===== config.mk =====
export PLATFORM = ihp-sg13g2
export DESIGN_NAME = sc_4_point_ifft_flat
export DESIGN_NICKNAME = d
export VERILOG_FILES = /design/src/rtl/sc_4_point_ifft_if.sv /design/src/rtl/sc_4_point_ifft.sv /design/src/flat_wrapper.sv
export SDC_FILE = /design/constraint.sdc
export NUM_CORES = 1
export LEC_CHECK = 0
export BUFFER_PORTS_ARGS = -buffer_cell sg13g2_buf_1
export CAP_MARGIN = 20
export CORE_UTILIZATION = 45
export CTS_BUF_LIST = sg13g2_buf_8
export CTS_CLUSTER_SIZE = 7
export DETAILED_ROUTE_END_ITERATION = 12
export GPL_ROUTABILITY_DRIVEN = 0
export GPL_TIMING_DRIVEN = 0
export PLACE_DENSITY = 0.73
export SYNTH_ARGS = -nofsm -noshare
export SYNTH_HDL_FRONTEND = slang
export SYNTH_SLANG_ARGS = --single-unit
export TNS_END_PERCENT = 50

===== constraint.sdc =====
create_clock -name clk -period 5.7 [get_ports clk]
set_clock_uncertainty 0.1 [all_clocks]
set_input_delay 1.71 -clock clk [delete_from_list [all_inputs] [get_ports clk]]
set_output_delay 1.71 -clock clk [all_outputs]
set_load 0.05 [all_outputs]

===== src/rtl/sc_4_point_ifft_if.sv =====
// Handshake/data bundle for the serial-commutator 4-point inverse transform.
// master drives the spectrum words in; slave (the transform) returns time samples.
interface sc_4_point_ifft_if #(
  parameter int W = 6
) ();
  logic                in_valid;
  logic                frame_start;
  logic signed [W-1:0] in0;
  logic signed [W-1:0] in1;
  logic                out_valid;
  logic                out_idx;
  logic signed [W-1:0] out0;
  logic signed [W-1:0] out1;
  logic                resync;

  modport master (
    output in_valid, frame_start, in0, in1,
    input  out_valid, out_idx, out0, out1, resync
  );

  modport slave (
    input  in_valid, frame_start, in0, in1,
    output out_valid, out_idx, out0, out1, resync
  );
endinterface


===== src/rtl/sc_4_point_ifft.sv =====
// Serial-commutator 4-point inverse transform: words A=(X0,X2), B=(X1,X3) in,
// time samples (x0,x1) then (x2,x3) out, scaled by 1/4 with floor.
module sc_4_point_ifft #(
  parameter int W = 6
) (
  input logic             clk,
  input logic             rst,
  sc_4_point_ifft_if.slave bus_io
);

  typedef enum logic [0:0] {StExpectA, StExpectB} state_e;

  state_e state_q, state_d;
  logic   take_a, take_b, discard;

  logic signed [W:0]   sum_s1, dif_s1;
  logic signed [W:0]   a_q, a_d, b_q, b_d, c_q, c_d, d_q, d_d;
  logic                cd_valid_q, cd_valid_d;
  logic signed [W+1:0] y0_q, y0_d, y1_q, y1_d, y2_q, y2_d, y3_q, y3_d;
  logic                y_valid_q, y_valid_d;
  logic                hi_pend_q, hi_pend_d;
  logic                out_valid_q, out_valid_d;
  logic                out_idx_q, out_idx_d;
  logic signed [W-1:0] out0_q, out0_d, out1_q, out1_d;
  logic                resync_q, resync_d;

  // Phase FSM: state register
  always_ff @(posedge clk or posedge rst) begin
    if (rst) state_q <= StExpectA;
    else     state_q <= state_d;
  end

  // Phase FSM: next state
  always_comb begin
    state_d = state_q;
    if (bus_io.in_valid) begin
      unique case (state_q)
        StExpectA: state_d = StExpectB;
        StExpectB: state_d = bus_io.frame_start ? StExpectB : StExpectA;
        default:   state_d = StExpectA;
      endcase
    end
  end

  // Phase FSM: decoded word role
  always_comb begin
    take_a  = 1'b0;
    take_b  = 1'b0;
    discard = 1'b0;
    if (bus_io.in_valid) begin
      unique case (state_q)
        StExpectA: take_a = 1'b1;
        StExpectB: begin
          take_a  = bus_io.frame_start;
          discard = bus_io.frame_start;
          take_b  = ~bus_io.frame_start;
        end
        default: take_a = 1'b1;
      endcase
    end
  end

  // Stage-1 lane butterfly, shared by words A and B
  always_comb begin
    sum_s1 = $signed({bus_io.in0[W-1], bus_io.in0}) + $signed({bus_io.in1[W-1], bus_io.in1});
    dif_s1 = $signed({bus_io.in0[W-1], bus_io.in0}) - $signed({bus_io.in1[W-1], bus_io.in1});
  end

  always_comb begin
    a_d         = take_a ? sum_s1 : a_q;
    b_d         = take_a ? dif_s1 : b_q;
    c_d         = take_b ? sum_s1 : c_q;
    d_d         = take_b ? dif_s1 : d_q;
    cd_valid_d  = take_b;
    resync_d    = discard;

    // Both stage-2 pairs are captured together so a following frame may
    // overwrite a/b/c/d while (b,d) results still wait to be issued.
    y0_d        = y0_q;
    y1_d        = y1_q;
    y2_d        = y2_q;
    y3_d        = y3_q;
    y_valid_d   = cd_valid_q;
    if (cd_valid_q) begin
      y0_d = $signed({a_q[W], a_q}) + $signed({c_q[W], c_q});
      y1_d = $signed({a_q[W], a_q}) - $signed({c_q[W], c_q});
      y2_d = $signed({b_q[W], b_q}) + $signed({d_q[W], d_q});
      y3_d = $signed({b_q[W], b_q}) - $signed({d_q[W], d_q});
    end

    out_valid_d = 1'b0;
    out_idx_d   = out_idx_q;
    out0_d      = out0_q;
    out1_d      = out1_q;
    hi_pend_d   = 1'b0;
    if (y_valid_q) begin
      out_valid_d = 1'b1;
      out_idx_d   = 1'b0;
      out0_d      = W'(y0_q >>> 2);
      out1_d      = W'(y1_q >>> 2);
      hi_pend_d   = 1'b1;
    end else if (hi_pend_q) begin
      out_valid_d = 1'b1;
      out_idx_d   = 1'b1;
      out0_d      = W'(y2_q >>> 2);
      out1_d      = W'(y3_q >>> 2);
    end
  end

  always_ff @(posedge clk or posedge rst) begin
    if (rst) begin
      a_q         <= '0;
      b_q         <= '0;
      c_q         <= '0;
      d_q         <= '0;
      cd_valid_q  <= 1'b0;
      y0_q        <= '0;
      y1_q        <= '0;
      y2_q        <= '0;
      y3_q        <= '0;
      y_valid_q   <= 1'b0;
      hi_pend_q   <= 1'b0;
      out_valid_q <= 1'b0;
      out_idx_q   <= 1'b0;
      out0_q      <= '0;
      out1_q      <= '0;
      resync_q    <= 1'b0;
    end else begin
      a_q         <= a_d;
      b_q         <= b_d;
      c_q         <= c_d;
      d_q         <= d_d;
      cd_valid_q  <= cd_valid_d;
      y0_q        <= y0_d;
      y1_q        <= y1_d;
      y2_q        <= y2_d;
      y3_q        <= y3_d;
      y_valid_q   <= y_valid_d;
      hi_pend_q   <= hi_pend_d;
      out_valid_q <= out_valid_d;
      out_idx_q   <= out_idx_d;
      out0_q      <= out0_d;
      out1_q      <= out1_d;
      resync_q    <= resync_d;
    end
  end

  assign bus_io.out_valid = out_valid_q;
  assign bus_io.out_idx   = out_idx_q;
  assign bus_io.out0      = out0_q;
  assign bus_io.out1      = out1_q;
  assign bus_io.resync    = resync_q;

endmodule


===== src/flat_wrapper.sv =====
// flat-port wrapper written by rule: the top's interface ports become plain ports
module sc_4_point_ifft_flat 
#(
  parameter int W = 6
)
  (clk, rst, bus_io_in_valid, bus_io_frame_start, bus_io_in0, bus_io_in1, bus_io_out_valid, bus_io_out_idx, bus_io_out0, bus_io_out1, bus_io_resync);
  sc_4_point_ifft_if #(.W(W)) bus_io_i ();
  input logic clk;
  input logic rst;
  input wire logic [$bits(bus_io_i.in_valid)-1:0] bus_io_in_valid;
  input wire logic [$bits(bus_io_i.frame_start)-1:0] bus_io_frame_start;
  input wire logic [$bits(bus_io_i.in0)-1:0] bus_io_in0;
  input wire logic [$bits(bus_io_i.in1)-1:0] bus_io_in1;
  output wire logic [$bits(bus_io_i.out_valid)-1:0] bus_io_out_valid;
  output wire logic [$bits(bus_io_i.out_idx)-1:0] bus_io_out_idx;
  output wire logic [$bits(bus_io_i.out0)-1:0] bus_io_out0;
  output wire logic [$bits(bus_io_i.out1)-1:0] bus_io_out1;
  output wire logic [$bits(bus_io_i.resync)-1:0] bus_io_resync;
  assign bus_io_i.in_valid = bus_io_in_valid;
  assign bus_io_i.frame_start = bus_io_frame_start;
  assign bus_io_i.in0 = bus_io_in0;
  assign bus_io_i.in1 = bus_io_in1;
  assign bus_io_out_valid = bus_io_i.out_valid;
  assign bus_io_out_idx = bus_io_i.out_idx;
  assign bus_io_out0 = bus_io_i.out0;
  assign bus_io_out1 = bus_io_i.out1;
  assign bus_io_resync = bus_io_i.resync;
  sc_4_point_ifft #(.W(W)) u_core (.clk(clk), .rst(rst), .bus_io(bus_io_i));
endmodule

==> summary.md <==
| Metric | Value |
|---|---|
| I/O pin cnt | 31 |
| RSZ-0062 raised after global routing | false |
| Hpwl dp | 10.6 mm |
| Mux share of post-synthesis cell area | 0.0310 |
| Failing checks | max-fanout violations |
| Final hold vios | 0 |
| Fmax | 0.364 GHz |
| Pins over their fanout limit | 1 |
| Finished Layout Cells | 584 |
| Buffers on Ports | 27 |
| Clock Tree Buf Depth | 2 |
| Share of the yosys chip area belonging to registers | 0.444 |
| Final wirelength | 13.4 mm |
| Tapcells | 0 |
| Max-Slew Margin vs Limit | 0.842 |
| Total gr overflow | 0 |
| Yosys top cell by area | dfrbpq_1 |
| CTS H-tree depth | 4 |
| Setup TNS | 0 ps |
| Post-synthesis simple-gate area fraction | 0.218 |
| Total clock sinks | 69 |
| Yosys warns | 1 |
| Mapped Avg Cell Area | 15.4 um^2 |
| Area Overhead vs Synth | 12.1% |
| Power Total | 0.00183 W |
| Final nets | 591 |
| Setup CP Type | input pin to register |
| DRC | 0 |
| Chip Height | 165 um |
| Diodes inserted | 0 |
| Vias in the first global route | 3607 |
| DR pass1 iterations | 4 |
| TritonCTS Buffers | 17 |
| First-pass GRT wire length | 22.1 mm |
| Setup violators final | 0 |
| Worst hold stages | 0 |
| Final worst path period share | 0.481 |
| Pwr dens | 214 mW/mm^2 |
| Num rows | 34 |
| Critical Path RT | 5690 ps |
| Layout filler cell count | 964 |
| Initial Util | 0.457 |
| VDD IR max | 2790 uV |
| Worst Path Arrival | 2740 ps |
| Fin. max-slew vios | 0 |
| Endpoint type of the worst setup path | register |
| Largest net degree at the start of global routing | 17 |
| FF+latch count, synth | 69 |
| Compound-Gate Fraction of Synth Area | 0.164 |
| Period minus WS final | 2740 ps |
| DIE WIDTH | 165 um |
| CP max FO | 8 |
| Least-Margin Pin Slew | 397 ps |
| Initial drt markers | 281 |
| Hold buffer count at CTS | 0 |
| Avg WL per Cell | 23.0 um |
| CP Cell Sequence | buf_1 -> o21ai_1 -> buf_1 -> buf_1 -> buf_1 -> buf_1 -> nand2_1 -> o21ai_1 |
| Initial antenna violation count | 0 |
| Layout cell share with drive strength beyond 1 | 0.0479 |
| Yosys top cell area share | 0.444 |
| CP max stage delay | 190 ps |
| Root Buffer | buf_8 |
| Clk slew on worst S/H paths | 30 ps |
| Worst reg2reg path depth | 8 |
| Worst-skew pair later-pin latency | 230 ps |
| Max_cap viols | 0 |
| Xor-xnor portion of the synthesized cell area | 0.0687 |
| Top cells by area, synth | dfrbpq_1 44%, o21ai_1 6.6%, nand2_1 5.8% |
| DR vias/cell | 6.28 |
| TritonCTS clock tree | built |
| Post-CTS Setup Bufs | 0 |
| Post-route ant nets | 0 |
| Most frequent cell on the critical path | buf_1 |
| GRT Overall Usage | 0.0712 |
| Post-Place Cells | 556 |
| Worst hold path class | register to register |
| Final core area utilization | 0.512 |
| Syn_nets | 509 |
| Largest family of logic cells by synthesized area | simple AND/OR/NAND/NOR gates |
| Die Area | 0.0272 mm^2 |
| Register area | 0.00338 mm^2 |
| Startpoint Class | input pin |
| Placeable core area | 0.0167 mm^2 |
| Vias | 3666 |
| Area of the multi-input gates | 0.00367 mm^2 |
| Status | finished with violations |
| Slowest stage cell, crit path | buf_1 |
| Synth unique cells | 32 |
| Gate Count Post-Synth | 493 |
| Netlist Area Pre-Place | 0.00761 mm^2 |
| Post-CTS Resized | 0 |
| Static leakage | 553 nW |
-- registers in the layout, summed over array words and instances, names as in the netlist, 6 cells and up --
| name | cells |
|---|---|
| u_core.b_q | 7 |
| u_core.bus_io.out1 | 6 |
| u_core.bus_io.out0 | 6 |
| u_core.a_q | 6 |
| u_core.y3_q | 6 |
| u_core.d_q | 7 |
| u_core.y1_q | 6 |
| u_core.y0_q | 6 |
| u_core.c_q | 6 |
| u_core.y2_q | 6 |
-- worst paths after layout --
check                           slack [ps]                to          startpoint
worst max register to register        4020    u_core.y0_q[7]       u_core.a_q[4]
worst max-delay path                  2960     u_core.b_q[2]  bus_io_frame_start
worst min-delay path                   100  u_core.hi_pend_q    u_core.y_valid_q
worst min register to register         100  u_core.hi_pend_q    u_core.y_valid_q
min in group asynchronous             1890     u_core.b_q[4]                 rst
max in group asynchronous             3030    u_core.y2_q[3]                 rst
-- cells in the final DEF, fill, tap and decap left out --
cell       n
nand4_1    2
o21ai_1   55
buf_2      1
nand2_1   61
nor2b_2    1
buf_8     18
nand3b_1   2
and2_1     7
xnor2_1   19
buf_16     4
and3_1     2
a21o_1     5
nand2b_1  17
buf_4      2
or4_1      3
xor2_1    17
nor2b_1   28
or3_1      3
a21oi_1   38
nor4_2     1
dfrbpq_1  69
inv_1     31
nor4_1     1
nand3_1   11
or2_1      9
buf_1     92
mux2_1    13
nand2_2    1
nor2_1    34
nor3_1    12
a22oi_1    7
a221oi_1  18
-- report_power, final --
part / internal [W] / switching, W / total (W)
clock: 0.000222 / 0.000138 / 0.000361
sequential: 0.000870 / 0.0000628 / 0.000933
combinational: 0.000226 / 0.000305 / 0.000531
total: 0.00132 / 0.000506 / 0.00183
-- metal layers --
metal | GRT usage | wire [um]
Metal2 | 0.183 | 6960
Metal3 | 0.108 | 5910
Metal4 | 0.00152 | 568
Metal5 | 0 | 0
-- Yosys cell counts, drive strengths merged --
library cell / number
xor2: 17
a21oi: 38
nor3: 12
or3: 3
nand2b: 17
and2: 7
dfrbpq: 69
nor2: 34
nor2b: 29
a21o: 5
nand3: 11
a22oi: 7
or2: 9
and3: 2
nand3b: 2
xnor2: 19
o21ai: 55
nor4: 2
inv: 20
mux2: 13
or4: 3
buf: 37
nand4: 2
nand2: 62
a221oi: 18
-- layout make-up --
type                            instances  share of cell area
Sequential cell                        69               0.396
Buffer                                 37              0.0532
Timing Repair Buffer                   63              0.0536
Clock buffer                           17              0.0470
Clock inverter                         11             0.00702
Multi-Input combinational cell        367               0.430
Inverter                               20              0.0128
-- kinds of logic (layout without fill, tap and decap cells) --
logic type      Yosys count  in the layout
xor+xnor                 36             36
flops                    69             69
compound gates          123            123
buf+inv                  57            148
simple gates            195            195
mux                      13             13
-- stage by stage --
step | setup WS (ps) | hold WS, ps | area, um^2
final | 2960 | 101 | 8530
after global routing | 2860 | 104 | 8530
after CTS | 2990 | 101 | 8530
after detailed placement | 2750 | 95.3 | 8070
after global placement | 2010 | 95.0 | 7800
after floorplan | 2480 | 91.1 | 7610
-- critical path, delay by kind of cell --
family                 cells  cell delay (ps)
buffers and inverters      5              720
AO/OA/AOI/OAI              2              210
AND/OR/NAND/NOR            1              100
Note: power is estimated with default switching activity, not from simulation.
